**src/rtl/trig_prescale_gate_pkg.sv**
```systemverilog
// Shared types and default widths for the trigger prescale/gate block.
package trig_gate_pkg;

   localparam int NSRC_DEF    = 9;
   localparam int PS_W_DEF    = 8;
   localparam int DEAD_W_DEF  = 8;
   localparam int OUT_LEN_DEF = 4;
   localparam int CNT_W_DEF   = 32;

   typedef enum logic [1:0] {
      IDLE  = 2'd0,
      PULSE = 2'd1,
      DEAD  = 2'd2
   } gate_state_e;

endpackage

```
**src/rtl/trig_prescale_gate_if.sv**
```systemverilog
// Configuration, trigger input and DAQ output bundle of the trigger gate.
// Handshake: none; all signals are levels sampled on every rising clk edge.
interface trig_prescale_gate_if #(
   parameter int NSRC   = trig_gate_pkg::NSRC_DEF,
   parameter int PS_W   = trig_gate_pkg::PS_W_DEF,
   parameter int DEAD_W = trig_gate_pkg::DEAD_W_DEF,
   parameter int CNT_W  = trig_gate_pkg::CNT_W_DEF
);
   import trig_gate_pkg::*;

   logic [NSRC-1:0]      trig_in;
   logic [NSRC-1:0]      src_enable;
   logic [NSRC*PS_W-1:0] prescale;
   logic [DEAD_W-1:0]    dead_cycles;
   logic                 busy_ext;
   logic                 cnt_clear;
   logic                 trig_out;
   logic [NSRC-1:0]      trig_src;
   logic                 gate_busy;
   logic [CNT_W-1:0]     accept_cnt;
   logic [CNT_W-1:0]     veto_cnt;
   gate_state_e          state;

   modport master (
      output trig_in, src_enable, prescale, dead_cycles, busy_ext, cnt_clear,
      input  trig_out, trig_src, gate_busy, accept_cnt, veto_cnt, state
   );

   modport slave (
      input  trig_in, src_enable, prescale, dead_cycles, busy_ext, cnt_clear,
      output trig_out, trig_src, gate_busy, accept_cnt, veto_cnt, state
   );

endinterface

```
**src/rtl/trig_prescale_gate_prescaler.sv**
```systemverilog
// One trigger source: two-stage input register, rising-edge detect,
// enable mask and an every-(P+1)th-edge prescale counter.
module trig_prescaler #(
   parameter int PS_W = 8
) (
   input  logic            clk,
   input  logic            reset,
   input  logic            trig_i,
   input  logic            enable_i,
   input  logic [PS_W-1:0] prescale_i,
   output logic            fire_o
);

   logic            d1_q, d2_q;
   logic [PS_W-1:0] cnt_q, cnt_d;
   logic            rise;
   logic            at_limit;

   assign rise     = d1_q & ~d2_q;
   // >= rather than == so that lowering P mid-count fires on the next edge
   assign at_limit = (cnt_q >= prescale_i);
   assign fire_o   = enable_i & rise & at_limit;

   always_comb begin
      cnt_d = cnt_q;
      if (!enable_i) begin
         cnt_d = '0;
      end else if (rise) begin
         cnt_d = at_limit ? '0 : cnt_q + PS_W'(1);
      end
   end

   always_ff @(posedge clk) begin
      if (reset) begin
         d1_q  <= 1'b0;
         d2_q  <= 1'b0;
         cnt_q <= '0;
      end else begin
         d1_q  <= trig_i;
         d2_q  <= d1_q;
         cnt_q <= cnt_d;
      end
   end

endmodule

```
**src/rtl/trig_prescale_gate.sv**
```systemverilog
// Trigger gate: ORs the prescaled source fires, emits a fixed-width DAQ
// pulse followed by a dead time, and keeps saturating accept/veto counts.
module trig_prescale_gate
   import trig_gate_pkg::*;
#(
   parameter int NSRC    = NSRC_DEF,
   parameter int PS_W    = PS_W_DEF,
   parameter int DEAD_W  = DEAD_W_DEF,
   parameter int OUT_LEN = OUT_LEN_DEF,
   parameter int CNT_W   = CNT_W_DEF
) (
   input logic                clk,
   input logic                reset,
   trig_prescale_gate_if.slave bus
);

   localparam int OL_W  = $clog2(OUT_LEN + 1);
   localparam int TMR_W = (DEAD_W > OL_W) ? DEAD_W : OL_W;
   localparam logic [TMR_W-1:0] PULSE_LAST = TMR_W'(OUT_LEN - 1);

   logic [NSRC-1:0]  fire;
   logic             any_fire;
   gate_state_e      state_q, state_d;
   logic [TMR_W-1:0] tmr_q, tmr_d;
   logic [NSRC-1:0]  src_q, src_d;
   logic [CNT_W-1:0] acc_q, acc_d, veto_q, veto_d;
   logic             can_accept, accept, veto;

   for (genvar i = 0; i < NSRC; i++) begin : g_src
      trig_prescaler #(.PS_W(PS_W)) u_ps (
         .clk        (clk),
         .reset      (reset),
         .trig_i     (bus.trig_in[i]),
         .enable_i   (bus.src_enable[i]),
         .prescale_i (bus.prescale[i*PS_W +: PS_W]),
         .fire_o     (fire[i])
      );
   end

   assign any_fire = |fire;

   // The last busy cycle may also accept, so back-to-back period is OUT_LEN+dead.
   always_comb begin
      state_d    = state_q;
      tmr_d      = tmr_q;
      src_d      = src_q;
      can_accept = 1'b0;
      case (state_q)
         IDLE: can_accept = ~bus.busy_ext;
         PULSE: begin
            if (tmr_q != '0) begin
               tmr_d = tmr_q - TMR_W'(1);
            end else if (bus.dead_cycles == '0) begin
               state_d    = IDLE;
               can_accept = ~bus.busy_ext;
            end else begin
               state_d = DEAD;
               tmr_d   = TMR_W'(bus.dead_cycles) - TMR_W'(1);
            end
         end
         DEAD: begin
            if (tmr_q != '0) begin
               tmr_d = tmr_q - TMR_W'(1);
            end else begin
               state_d    = IDLE;
               can_accept = ~bus.busy_ext;
            end
         end
         default: state_d = IDLE;
      endcase
      accept = any_fire & can_accept;
      veto   = any_fire & ~can_accept;
      if (accept) begin
         state_d = PULSE;
         tmr_d   = PULSE_LAST;
         src_d   = fire;
      end
      acc_d  = acc_q;
      veto_d = veto_q;
      if (bus.cnt_clear) begin
         acc_d  = '0;
         veto_d = '0;
      end else begin
         if (accept && !(&acc_q)) acc_d = acc_q + CNT_W'(1);
         if (veto && !(&veto_q))  veto_d = veto_q + CNT_W'(1);
      end
   end

   always_ff @(posedge clk) begin
      if (reset) begin
         state_q <= IDLE;
         tmr_q   <= '0;
         src_q   <= '0;
         acc_q   <= '0;
         veto_q  <= '0;
      end else begin
         state_q <= state_d;
         tmr_q   <= tmr_d;
         src_q   <= src_d;
         acc_q   <= acc_d;
         veto_q  <= veto_d;
      end
   end

   assign bus.trig_out   = (state_q == PULSE);
   assign bus.gate_busy  = (state_q != IDLE);
   assign bus.trig_src   = src_q;
   assign bus.accept_cnt = acc_q;
   assign bus.veto_cnt   = veto_q;
   assign bus.state      = state_q;

endmodule

```
**src/flat_wrapper.sv**
```systemverilog
// flat-port wrapper written by rule: the top's interface ports become plain ports
module trig_prescale_gate_flat import trig_gate_pkg::*;
#(
   parameter int NSRC    = NSRC_DEF,
   parameter int PS_W    = PS_W_DEF,
   parameter int DEAD_W  = DEAD_W_DEF,
   parameter int OUT_LEN = OUT_LEN_DEF,
   parameter int CNT_W   = CNT_W_DEF
)
  (clk, reset, bus_trig_in, bus_src_enable, bus_prescale, bus_dead_cycles, bus_busy_ext, bus_cnt_clear, bus_trig_out, bus_trig_src, bus_gate_busy, bus_accept_cnt, bus_veto_cnt, bus_state);
  trig_prescale_gate_if #(.NSRC(NSRC), .PS_W(PS_W), .DEAD_W(DEAD_W), .CNT_W(CNT_W)) bus_i ();
  input logic clk;
  input logic reset;
  input wire logic [$bits(bus_i.trig_in)-1:0] bus_trig_in;
  input wire logic [$bits(bus_i.src_enable)-1:0] bus_src_enable;
  input wire logic [$bits(bus_i.prescale)-1:0] bus_prescale;
  input wire logic [$bits(bus_i.dead_cycles)-1:0] bus_dead_cycles;
  input wire logic [$bits(bus_i.busy_ext)-1:0] bus_busy_ext;
  input wire logic [$bits(bus_i.cnt_clear)-1:0] bus_cnt_clear;
  output wire logic [$bits(bus_i.trig_out)-1:0] bus_trig_out;
  output wire logic [$bits(bus_i.trig_src)-1:0] bus_trig_src;
  output wire logic [$bits(bus_i.gate_busy)-1:0] bus_gate_busy;
  output wire logic [$bits(bus_i.accept_cnt)-1:0] bus_accept_cnt;
  output wire logic [$bits(bus_i.veto_cnt)-1:0] bus_veto_cnt;
  output wire logic [$bits(bus_i.state)-1:0] bus_state;
  assign bus_i.trig_in = bus_trig_in;
  assign bus_i.src_enable = bus_src_enable;
  assign bus_i.prescale = bus_prescale;
  assign bus_i.dead_cycles = bus_dead_cycles;
  assign bus_i.busy_ext = bus_busy_ext;
  assign bus_i.cnt_clear = bus_cnt_clear;
  assign bus_trig_out = bus_i.trig_out;
  assign bus_trig_src = bus_i.trig_src;
  assign bus_gate_busy = bus_i.gate_busy;
  assign bus_accept_cnt = bus_i.accept_cnt;
  assign bus_veto_cnt = bus_i.veto_cnt;
  assign bus_state = bus_i.state;
  trig_prescale_gate #(.NSRC(NSRC), .PS_W(PS_W), .DEAD_W(DEAD_W), .OUT_LEN(OUT_LEN), .CNT_W(CNT_W)) u_core (.clk(clk), .reset(reset), .bus(bus_i));
endmodule
```
**config.mk**
```make
export PLATFORM = ihp-sg13g2
export DESIGN_NAME = trig_prescale_gate_flat
export DESIGN_NICKNAME = d
export VERILOG_FILES = /design/src/rtl/trig_prescale_gate_pkg.sv /design/src/rtl/trig_prescale_gate_if.sv /design/src/rtl/trig_prescale_gate_prescaler.sv /design/src/rtl/trig_prescale_gate.sv /design/src/flat_wrapper.sv
export SDC_FILE = /design/constraint.sdc
export NUM_CORES = 1
export LEC_CHECK = 0
export BUFFER_PORTS_ARGS = -buffer_cell sg13g2_buf_2
export CORE_ASPECT_RATIO = 0.75
export CORE_MARGIN = 22
export CORE_UTILIZATION = 55
export CTS_CLUSTER_SIZE = 7
export DETAILED_ROUTE_END_ITERATION = 8
export HOLD_SLACK_MARGIN = 0.08
export PLACE_DENSITY = 0.79
export SLEW_MARGIN = 20
export SYNTH_ARGS = -nofsm -noshare
export SYNTH_HDL_FRONTEND = slang
export SYNTH_SLANG_ARGS = --single-unit
```
**constraint.sdc**
```tcl
create_clock -name clk -period 3.1 [get_ports clk]
set_input_delay 0.62 -clock clk [delete_from_list [all_inputs] [get_ports clk]]
set_output_delay 0.62 -clock clk [all_outputs]
set_load 0.03 [all_outputs]
```
==> results of run 1 <==
[logic make-up (layout without fill, tap and decap cells)]
kind of cell	Yosys count	in the layout	synth area share, %
xor+xnor	80	80	6.46
simple gates	534	534	27.7
mux	7	7	0.706
flops	173	173	47.1
buf+inv	136	359	5.80
other cells	1	173	0.0404
compound gates	217	217	12.2
[cell usage after synthesis, drive strengths merged]
| cell | number | share of area (%) |
|---|---|---|
| nor2b | 68 | 3.5 |
| o21ai | 86 | 4.3 |
| inv | 81 | 2.5 |
| and4 | 11 | 0.90 |
| xnor2 | 49 | 4.0 |
| a21oi | 81 | 4.2 |
| nand2 | 72 | 3.1 |
| and3 | 12 | 0.85 |
| nor4 | 10 | 0.73 |
| nand2b | 52 | 2.6 |
| tiehi | 1 | 0.040 |
| or4 | 4 | 0.32 |
| xor2 | 31 | 2.5 |
| or3 | 35 | 2.5 |
| nand4 | 26 | 1.6 |
| a221oi | 25 | 2.0 |
| nand3 | 58 | 2.9 |
| dlygate4sd2 | 1 | 0.081 |
| nor3 | 17 | 0.98 |
| a21o | 9 | 0.64 |
| dfrbpq | 173 | 47 |
| nor2 | 96 | 3.9 |
| a22oi | 16 | 0.97 |
| mux2 | 7 | 0.71 |
| buf | 54 | 3.3 |
| and2 | 50 | 2.5 |
| nand3b | 10 | 0.71 |
| or2 | 13 | 0.66 |
[report_power, final]
group / total (W) / switching, W / internal, W
clock: 0.00227 / 0.000732 / 0.00154
sequential: 0.00304 / 0.00000565 / 0.00304
combinational: 0.000178 / 0.000103 / 0.0000751
total: 0.00550 / 0.000840 / 0.00466
[stage by stage]
| step | util [%] | instances | area, um2 | hold WS, ns |
|---|---|---|---|---|
| finish | 68.4 | 1543 | 22100 | 0.268 |
| global route | 68.4 | 1543 | 22100 | 0.276 |
| CTS | 68.4 | 1543 | 22100 | 0.267 |
| detailed placement | 63.6 | 1481 | 20500 | 0.260 |
| global placement | 63.6 | 1481 | 20500 | 0.259 |
| floorplan | - | 1320 | 19200 | 0.255 |
[sequential cells by signal (all words and copies together), names as in the netlist]
register,cells
u_core.bus.accept_cnt,32
u_core.bus.veto_cnt,32
u_core.bus.state,2
u_core.g_src.u_ps.d2_q,9
u_core.g_src.u_ps.d1_q,9
u_core.g_src.u_ps.cnt_q,72
u_core.tmr_q,8
u_core.bus.trig_src,9
[worst paths after layout]
check | cells past startpoint | to | from | slack [ns]
worst min register to register | 1 | u_core.g_src[0].u_ps.d2_q | u_core.g_src[0].u_ps.d1_q | 0.27
worst min-delay path | 1 | u_core.g_src[0].u_ps.d2_q | u_core.g_src[0].u_ps.d1_q | 0.27
worst max register to register | 9 | u_core.tmr_q[6] | u_core.g_src[2].u_ps.cnt_q[5] | 0.70
worst max-delay path | 10 | u_core.tmr_q[6] | bus_prescale[37] | 0.63
[cell type report]
cell class / instances / share of cell area (%)
clock buffers: 49 / 6.81
clock inverters: 13 / 0.320
inverters: 81 / 2.00
multi-input cells: 838 / 38.3
flip-flops and latches: 173 / 38.4
tie cells: 173 / 5.68
repair buffers: 216 / 8.56
[layer usage]
metal,GRT usage [%],vias up
Metal5,0,-
Metal4,0,4
Metal3,14.9,180
Metal2,23.4,3805
Metal1,-,4643
==> parameters.txt, run 1 <==
Parameter                              Value

Outcome
  Run status ... finished, violations left
  Failing checks ... max-fanout violations

Detailed routing
  Count of routing violations after the opening detailed-route iteration ... 429
  Top sig layer ... Metal5
  First-pass iteration count of the detailed router ... 4
  Via count ... 8632
  Final wirelength ... between 30000 and 40000 um
  Number of design rule violations left after detail routing ... 0
  Amount of wire on Metal3 after detailed routing ... about 16000 um
  Mean routed wirelength per cell ... 23.2 um
  Metal4 wire length ... roughly 820 um
  Routed via count divided by cell count ... 5.59
  Post-route antenna net violation count ... 0
  Wire length the detailed router placed on Metal2 ... approximately 19000 um

Clock tree
  Setup Fix Bufs, Post-CTS ... 0
  CTS tree ... done
  Number of buffers inserted for hold repair after clock tree synthesis ... 0
  Clock net sink count ... 173
  Number of instances resized during post-cts repair ... 0
  Clock-pin slew on the worst setup and hold paths ... 0.03 ns
  Bufs on Longest Clock Path ... 3
  Clock insertion delay at the later pin of the skew report ... 0.37 ns
  Count of H-tree levels built during CTS ... 5
  TritonCTS buffer count ... 49
  CTS root buf ... buf_8

Cells and area
  Register cell area after layout ... between 8000 and 9000 um2
  Most common cell after layout, fill and taps aside ... buf_2
  Share of layout cells above drive strength 1 ... between 15 and 20%
  Area of combinational cells with multiple inputs ... about 8500 um2
  Area added between synthesis and finish ... 22.9%
  Fill cells ... 1586
  Commonest cells after routing, fill and taps aside ... 178 x buf_2, 173 x dfrbpq_1, 173 x tiehi
  Final #Nets ... around 1600
  Antenna diodes ... 0

Placement
  Final GP Congestion ... 0.546
  Dpl ws ... 0.270 ns
  DP Wirelength ... 28200 um
  Total of buffers placed on input and output ports ... 178

GRT
  Residual overflow from global routing ... 0
  Maximum number of pins on one net before global-route repair ... 17
  Number of global-route vias before repair ... 8798
  Number of antenna violations at the first check in global routing ... 0
  Wire length of the first global-routing pass ... ~56000 um
  GRT Overall Usage ... 9.31%

STA
  RSZ-0062 raised after global routing ... false
  Highest attainable clock frequency ... slightly above 400 MHz
  Hold Violations, Final ... 0
  Max transition margin ... 76.9%
  Setup violations, final ... 0
  Clock skew after layout ... about 0.0066 ns
  Minimum clock period after layout ... roughly 2.5 ns
  Max Slew Vio Count ... 0
  Period Utilization, post-route ... roughly 80%
  Worst Slack Setup Final ... 0.633 ns
  Number of max-fanout violations in the final report ... 1
  Summed negative setup slack over all endpoints ... 0 ns
  Actual transition at the worst max-transition pin ... 0.578 ns

Worst setup path
  Critical Setup Path Class ... input port to flop
  Worst path required time ... 3.32 ns
  Buffers & Inverters on Critical Path ... 2
  CP Capture Type ... flop
  Element type at the critical path start ... input port
  Critical path, cell by cell ... buf_2, inv_1, a221oi_1, and2_1, a221oi_1, a22oi_1, nand4_1, o21ai_1, nand2b_1, nor3_1
  Cell with the largest stage delay on the worst path ... o21ai_1
  Most frequent cell on the critical path ... a221oi_1
  Max FO, Critical Path ... 7
  CP Data Arrival Time ... 2.69 ns
  Worst path top cell family by delay ... simple AND/OR/NAND/NOR gates
  CP peak stage delay ... 0.44 ns

Floorplanning
  Taps Inserted ... 0
  Die outline height ... 201 um
  Core Area ... 32300 um2
  Die extent in x ... 253 um
  Die footprint ... 50700 um2
  Site row count ... 41
  I/O pin total ... ~180
  Starting Density ... 55.7%

Synth
  Warnings from Yosys ... 1
  Average cell area after synthesis ... approximately 16 um2
  Number of distinct library cells after synthesis ... 40
  Gate count after technology mapping ... 1148
  FF+latch count, synth ... around 170
  Sequential share of the synthesized area ... 47.1%
  Synthesized area ... 18000 um2

Worst hold path
  Tightest Hold Check Type ... flop to flop

Power and ir drop
  Pwr Density ... between 200 and 250 nW/um2
  Peak supply drop ... 10.8 mV
  Power, Total ... 0.00550 W
  Leak pwr ... ~760 nW

Job
  Count of max-cap constraint violations ... 0
Power figures use the tool's default switching activity.
==> run 2: changes to the inputs <==
--- a/config.mk
+++ b/config.mk
@@ -8,7 +8,7 @@
 export BUFFER_PORTS_ARGS = -buffer_cell sg13g2_buf_2
 export CORE_ASPECT_RATIO = 0.75
 export CORE_MARGIN = 22
-export CORE_UTILIZATION = 55
+export CORE_UTILIZATION = 52
 export CTS_CLUSTER_SIZE = 7
 export DETAILED_ROUTE_END_ITERATION = 8
 export HOLD_SLACK_MARGIN = 0.08
==> constraint.sdc (replaced) <==
create_clock -name clk -period 2.1 [get_ports clk]
set_input_delay 0.42 -clock clk [delete_from_list [all_inputs] [get_ports clk]]
set_output_delay 0.42 -clock clk [all_outputs]
set_load 0.03 [all_outputs]
==> run 2 against run 1 <==
Non-clock buffer count is 43 higher. Clock skew is 0.0049 ns higher. Clock power is 49% higher. Sequential cell count stayed put. Largest power group unchanged. The run still ends with max-fanout violations unresolved. Register-to-register slack worse by 0.55 ns. Critical path type is now flop to flop. Clock-buffer cell count stayed put. Combinational power is 49% higher. Cell count is 2.8% higher. Worst setup slack worse by 0.48 ns.
==> parameters.txt, run 2 (synthesis results as in run 1) <==
Parameter                              Value

Outcome
  Run status ... finished, violations left
  Failing checks ... max-fanout violations

Floorplanning
  Site row count ... 42 (+2.4%)
  Die outline height ... 205 um (+2.2%)
  I/O pin total ... 179 (unchanged)
  Die extent in x ... 259 um (+2.3%)
  Starting Density ... 52.8% (-2.9 points)
  Taps Inserted ... 0 (unchanged)
  Die footprint ... 53100 um2 (+4.6%)
  Core Area ... 34100 um2 (+5.5%)

Cells and area
  Area added between synthesis and finish ... 25.4%
  Most common cell after layout, fill and taps aside ... buf_2
  Reg with most FFs ... u_core.g_src.u_ps.cnt_q
  Antenna diodes ... 0 (unchanged)
  Share of layout cells above drive strength 1 ... 17.5% (+1.3 points)
  Final #Nets ... 1677 (+2.6%)
  Number of flip-flops in the largest register ... 72 (unchanged)
  Commonest cells after routing, fill and taps aside ... 192 x buf_2, 173 x dfrbpq_1, 173 x tiehi
  End-of-flow core utilization ... 66.2% (-2.2 points)
  Layout Cell Area excl Fill ... 22600 um2 (+2.1%)

Detailed routing
  Final wirelength ... 36500 um (+2.0%)
  First-pass iteration count of the detailed router ... 4 (unchanged)
  Count of routing violations after the opening detailed-route iteration ... 351 (-18%)
  Mean routed wirelength per cell ... 23.0 um (-0.80%)
  Via count ... 8721 (+1.0%)
  Number of design rule violations left after detail routing ... 0 (unchanged)
  Routed via count divided by cell count ... 5.50 (-1.7%)
  Post-route antenna net violation count ... 0 (unchanged)

STA
  Highest attainable clock frequency ... around 510 MHz
  Max transition margin ... 82.1% (+5.2 points)
  Clock skew after layout ... 0.0114 ns (+0.00486 ns)
  Setup violations, final ... 0 (unchanged)
  Minimum clock period after layout ... 1.95 ns
  Number of max-fanout violations in the final report ... 1 (unchanged)
  Max Slew Vio Count ... 0 (unchanged)
  RSZ-0062 raised after global routing ... false
  Hold Violations, Final ... 0 (unchanged)
  Period Utilization, post-route ... 92.7%
  Actual transition at the worst max-transition pin ... 0.448 ns (-0.131 ns)

Placement
  Total of buffers placed on input and output ports ... 178 (unchanged)
  Final GP Congestion ... 0.526 (-3.7%)
  DP Wirelength ... 28800 um (+2.1%)
  Area of placed instances ... 20900 um2 (+2.0%)

Clock tree
  Clock net sink count ... 173 (unchanged)
  CTS tree ... done
  TritonCTS buffer count ... 49 (unchanged)
  Bufs on Longest Clock Path ... 3 (unchanged)
  Clock insertion delay at the later pin of the skew report ... 0.38 ns (about the same)
  Count of H-tree levels built during CTS ... 5 (unchanged)
  CTS root buf ... buf_8
  Clock-pin slew on the worst setup and hold paths ... 0.03 ns (about the same)

GRT
  Maximum number of pins on one net before global-route repair ... 17 (unchanged)
  GRT Overall Usage ... 9.10% (-0.20 points)
  Number of antenna violations at the first check in global routing ... 0 (unchanged)
  Wire length of the first global-routing pass ... 57200 um (+1.9%)
  Number of global-route vias before repair ... 8978 (+2.0%)
  Residual overflow from global routing ... 0 (unchanged)

Worst setup path
  Max FO, Critical Path ... 6 (-1)
  Worst path required time ... 2.36 ns (-0.96 ns)
  Worst r2r dst ... u_core.bus.accept_cnt[23]
  Worst reg2reg startpoint ... u_core.tmr_q[4]
  CP Capture Type ... flop
  Number of cell instances on the worst register-to-register path ... 11 (+2)
  Element type at the critical path start ... flop
  Setup slack of the worst register-to-register path ... 0.15 ns (-0.55 ns)
  Critical Setup Path Class ... flop to flop
  CP Data Arrival Time ... 2.20 ns (-0.49 ns)

Worst hold path
  End of the worst hold path ... u_core.g_src[6].u_ps.d1_q
  Tightest Hold Check Type ... input port to flop
  Hold path startpoint ... bus_trig_in[6]
  Number of cells traversed by the worst hold path ... 2 (+1)

Power and ir drop
  Power, Total ... 0.00815 W (+48%)
  Pwr Density ... 361 nW/um2 (+45%)
  Leak pwr ... 838 nW (+11%)
  Peak supply drop ... 6.79 mV (-37%)

Job
  Count of max-cap constraint violations ... 0 (unchanged)
==> run 2: cell types whose count changed in the layout (fill, tap and decap cells not counted), sizes merged <==
cell  delta
buf     +43
==> run 2: timing repair <==
item / 4_1_cts / 5_1_grt
resized for setup: 0 / 3
setup buffers: 0 / 4
hold buffers: 0 / 0
endpoints found under the setup margin: 0 / 15
==> run 2: cell type report <==
type                       instances  area, um2
fill                            1722      11500
sequential                       173       8480
multi-input combinational        838       8470
timing repair buffer             259       2340
clock buffer                      49       1500
tie                              173       1260
inverter                          81        441
clock inverter                    13       70.8
==> run 2: metal layers <==
layer,global-route usage (%),vias up,wire length [um]
Metal2,22.6,3817,19700
Metal4,0,6,728
Metal1,-,4741,-
Metal3,14.7,157,16100
Metal5,0,-,51
==> run 2: how the worst max path moves through the flow <==
stage / start / to / slack [ns] / depth (start not counted)
CTS: u_core.tmr_q[4] / u_core.bus.veto_cnt[15] / 0.09 / 12
global placement: bus_dead_cycles[0] / u_core.bus.accept_cnt[22] / -0.06 / 12
floorplan: bus_prescale[37] / u_core.bus.trig_src[0] / 0.23 / 12
detailed placement: bus_prescale[29] / u_core.bus.veto_cnt[15] / -0.10 / 13
global route: u_core.g_src[7].u_ps.cnt_q[1] / u_core.bus.accept_cnt[29] / 0.006 / 12
finish: u_core.tmr_q[4] / u_core.bus.accept_cnt[23] / 0.15 / 11
==> run 2: through the flow <==
step	TNS (ns)	hold slack, ns	instances	setup slack, ns
finish	0	0.190	1586	0.153
global route	0	0.145	1586	0.00648
CTS	0	0.172	1582	0.0865
detailed placement	-2.27	0.261	1520	-0.101
global placement	-0.441	0.257	1520	-0.0610
floorplan	0	0.255	1320	0.225
==> run 2: critical path, cell delays in order, from the launching register on <==
cell	delay (ns)
dfrbpq_1	0.22
or4_1	0.23
nand2b_1	0.15
or2_1	0.16
o21ai_1	0.14
buf_2	0.14
nand2_2	0.10
nor3_2	0.13
o21ai_1	0.15
buf_1	0.11
nor3_1	0.12
mux2_1	0.18
==> run 2: power breakdown <==
| group | total (W) | internal (W) | switching [W] |
|---|---|---|---|
| Sequential | 0.00449 | 0.00449 | 0.00000846 |
| Combinational | 0.000266 | 0.000114 | 0.000152 |
| Clock | 0.00339 | 0.00228 | 0.00111 |
| Total | 0.00815 | 0.00688 | 0.00127 |
==> run 3: changes to the inputs <==
--- a/config.mk
+++ b/config.mk
@@ -5,6 +5,7 @@
 export SDC_FILE = /design/constraint.sdc
 export NUM_CORES = 1
 export LEC_CHECK = 0
+export ABC_AREA = 1
 export BUFFER_PORTS_ARGS = -buffer_cell sg13g2_buf_2
 export CORE_ASPECT_RATIO = 0.75
 export CORE_MARGIN = 22
==> run 3 against run 2 <==
The run ends with max-fanout violations, negative setup slack unresolved. Hold slack better by 0.015 ns. Synthesized cell count up 7.1%. Area after synthesis down 3.7%. Via count up 14%. First-iteration DRC count up 43%. Worst setup slack worse by 0.53 ns. Wire length up 14%. Critical path type unchanged.
==> parameters.txt, run 3 <==
Parameter                              Value

STA
  Minimum clock period after layout ... 2.48 ns (+0.530 ns)
  Clock skew after layout ... 0.00603 ns (-0.00539 ns)
  Worst Slack Setup Final ... -0.377 ns (-0.530 ns)
  Setup violations, final ... 64 (+64)
  Hold Violations, Final ... 0 (unchanged)
  Highest attainable clock frequency ... 404 MHz (-21%)
  Max Slew Vio Count ... 0 (unchanged)
  Actual transition at the worst max-transition pin ... 0.339 ns (-0.109 ns)
  Number of max-fanout violations in the final report ... 1 (unchanged)
  Summed negative setup slack over all endpoints ... -16.93 ns (-16.93 ns)
  Max transition margin ... 86.5% (+4.4 points)
  Period Utilization, post-route ... 118% (+25 points)
  RSZ-0062 raised after global routing ... true

Clock tree
  Clock net sink count ... 173 (unchanged)
  Bufs on Longest Clock Path ... 3 (unchanged)
  CTS root buf ... buf_8
  Number of buffers inserted for hold repair after clock tree synthesis ... 0 (unchanged)
  Clock-pin slew on the worst setup and hold paths ... 0.03 ns (about the same)
  Count of H-tree levels built during CTS ... 5 (unchanged)
  Clock insertion delay at the later pin of the skew report ... 0.37 ns (about the same)
  CTS tree ... done
  TritonCTS buffer count ... 49 (unchanged)

Worst setup path
  Max FO, Critical Path ... 3 (-3)
  Number of cell instances on the worst register-to-register path ... 19 (+8)
  CP Data Arrival Time ... 2.72 ns (+0.52 ns)
  Worst path required time ... 2.35 ns (about the same)
  Setup slack of the worst register-to-register path ... -0.38 ns (-0.53 ns)
  Worst r2r dst ... u_core.bus.veto_cnt[28]
  Worst reg2reg startpoint ... u_core.bus.veto_cnt[0]
  Element type at the critical path start ... flop
  Critical path startpoint ... u_core.bus.veto_cnt[0]
  Critical Setup Path Class ... flop to flop
  Capturing element of the worst setup path ... u_core.bus.veto_cnt[28]
  CP Capture Type ... flop

Detailed routing
  Amount of wire on Metal3 after detailed routing ... 16200 um (+0.68%)
  Top sig layer ... Metal4
  Via count ... 9982 (+14%)
  First-pass iteration count of the detailed router ... 5 (+1)
  Mean routed wirelength per cell ... 22.4 um (-2.6%)
  Metal4 wire length ... 2220 um (+210%)
  Count of routing violations after the opening detailed-route iteration ... 502 (+43%)
  Wire length the detailed router placed on Metal2 ... 23200 um (+18%)
  Routed via count divided by cell count ... 5.38 (-2.1%)
  Final wirelength ... 41600 um (+14%)
  Post-route antenna net violation count ... 0 (unchanged)
  Number of design rule violations left after detail routing ... 0 (unchanged)

Cells and area
  Number of flip-flops in the largest register ... 72 (unchanged)
  Reg with most FFs ... u_core.g_src.u_ps.cnt_q
  Area added between synthesis and finish ... 41.7%
  Register cell area after layout ... 8490 um2 (+0.19%)
  End-of-flow core utilization ... 75.3% (+9.1 points)
  Area of combinational cells with multiple inputs ... 8030 um2 (-5.1%)
  Commonest cells after routing, fill and taps aside ... 201 x buf_1, 195 x inv_1, 188 x buf_2
  Fill cells ... 1461 (-15%)
  Most common cell after layout, fill and taps aside ... buf_1
  Share of layout cells above drive strength 1 ... 22.9% (+5.4 points)
  Final #Nets ... 1944 (+16%)
  Antenna diodes ... 0 (unchanged)

Synth
  Sequential share of the synthesized area ... 48.9% (+1.8 points)
  Cell type contributing the most total cell area after synthesis ... dfrbpq_1
  Share of cell area taken by muxes after synthesis ... 0% (-0.71 points)
  Dominant combinational cell family by area after synthesis ... simple AND/OR/NAND/NOR gates
  Post-synth top cells ... 185 x inv_1, 175 x nand2_1, 173 x dfrbpq_1, 173 x nor2_1, 90 x a21oi_1
  Area contributors post-synth ... dfrbpq_1 49%, nand2_1 7.3%, nor2_1 7.2%
  Gate count after technology mapping ... 1230 (+7.1%)
  Warnings from Yosys ... 1 (unchanged)
  Simple logic cell fraction of the synthesized area ... 27.6% (-0.076 points)
  Primary FF master, synth ... dfrbpq_1
  Synthesized area ... 17300 um2 (-3.7%)
  Number of distinct library cells after synthesis ... 30 (-25%)
  Post-synthesis xor/xnor area fraction ... 4.61% (-1.8 points)
  Average cell area after synthesis ... 14.1 um2 (-10%)
  Share of the synthesized area in compound gates (AO/OA/AOI/OAI) ... 11.0% (-1.2 points)
  Most instantiated library cell after synthesis ... inv_1
  Share of Yosys cell area claimed by the top area cell type ... 48.9% (+1.8 points)
  FF+latch count, synth ... 173 (unchanged)

GRT
  GRT Overall Usage ... 10.1% (+1.0 points)
  Maximum number of pins on one net before global-route repair ... 17 (unchanged)
  Number of global-route vias before repair ... 9793 (+9.1%)
  Residual overflow from global routing ... 0 (unchanged)
  Wire length of the first global-routing pass ... 62800 um (+9.8%)
  Number of antenna violations at the first check in global routing ... 0 (unchanged)

Placement
  Dpl ws ... -0.205 ns (-0.103 ns)
  Total of buffers placed on input and output ports ... 178 (unchanged)
  Final GP Congestion ... 0.553 (+5.1%)
  DP Wirelength ... 28900 um (+0.18%)

Power and ir drop
  Peak supply drop ... 14.2 mV (+110%)
  Leak pwr ... 660 nW (-21%)
  Pwr Density ... 332 nW/um2 (-8.0%)
  Power, Total ... 0.00816 W (+0.13%)

Floorplanning
  Die footprint ... 51500 um2 (-3.0%)
  Site row count ... 41 (-2.4%)
  Starting Density ... 53.2% (+0.38 points)
  I/O pin total ... 179 (unchanged)
  Die extent in x ... 255 um (-1.5%)
  Die outline height ... 202 um (-1.5%)
  Core Area ... 32600 um2 (-4.3%)
  Taps Inserted ... 0 (unchanged)

Outcome
  Failing checks ... max-fanout violations, negative setup slack
  Run status ... finished, violations left

Worst hold path
  Number of cells traversed by the worst hold path ... 2 (unchanged)
  Tightest Hold Check Type ... input port to flop

Job
  Count of max-cap constraint violations ... 0 (unchanged)
## run 3: worst min path at each step
| stage | start | end |
|---|---|---|
| after floorplan | u_core.g_src[0].u_ps.d1_q | u_core.g_src[0].u_ps.d2_q |
| after global placement | u_core.g_src[1].u_ps.d1_q | u_core.g_src[1].u_ps.d2_q |
| after detailed placement | u_core.g_src[1].u_ps.d1_q | u_core.g_src[1].u_ps.d2_q |
| after CTS | bus_trig_in[1] | u_core.g_src[1].u_ps.d1_q |
| after global routing | bus_trig_in[5] | u_core.g_src[5].u_ps.d1_q |
| final | bus_trig_in[5] | u_core.g_src[5].u_ps.d1_q |
## run 3: final cells by class
cell class	instances	share of cell area (%)
tie cells	173	5.11
clock inverters	13	0.288
clock buffers	51	6.19
flip-flops and latches	173	34.6
repair buffers	426	16.9
inverters	187	4.20
multi-input cells	832	32.7
## run 3: report_power, final
group          internal [W]  total [W]  switching (W)
Combinational     0.0000980   0.000259       0.000161
Sequential          0.00449    0.00449     0.00000640
Clock               0.00229    0.00340        0.00112
Total               0.00687    0.00816        0.00128
## run 3: repair_timing
action,CTS,global route
setup buffers,106,33
gates cloned,0,0
gates resized for setup,31,125
pin swaps,16,76
setup endpoints to repair,66,76
## run 3: through the flow
stage          hold WS (ns)  instance area (um2)  instances
6_report              0.205                24600       1855
5_1_grt               0.174                24600       1855
4_1_cts               0.183                23700       1843
3_5_place_dp          0.263                21200       1673
3_3_place_gp          0.256                21200       1673
2_1_floorplan         0.249                18700       1402
## run 3: critical path, stage by stage, from the launching register on
cell and delay (ns):
dfrbpq_2 0.19, nand2_2 0.06, nor3_2 0.15, buf_1 0.12
nand4_1 0.14, nor3_2 0.14, nand4_1 0.20, nor3_2 0.14
nand4_1 0.19, nor3_2 0.14, buf_1 0.12, nand3_1 0.11
nor2_1 0.07, nand2_1 0.07, nor2_2 0.09, nand3_1 0.13
buf_1 0.12, nor2_2 0.08, nor2_2 0.03, nor2_1 0.05
## run 3: cells by family (layout without fill, tap and decap cells)
family / count (synthesis) / after routing
other: 1 / 173
buffers and inverters: 224 / 677
AOI/OAI and AO/OA: 198 / 198
and+or+nand+nor: 579 / 579
xor gates and xnor gates: 55 / 55
DFF: 173 / 173
## run 3: layer usage
layer	vias to the layer above	track usage, %
Metal5	-	0
Metal4	0	0.606
Metal3	363	14.5
Metal2	4412	26.8
Metal1	5207	-
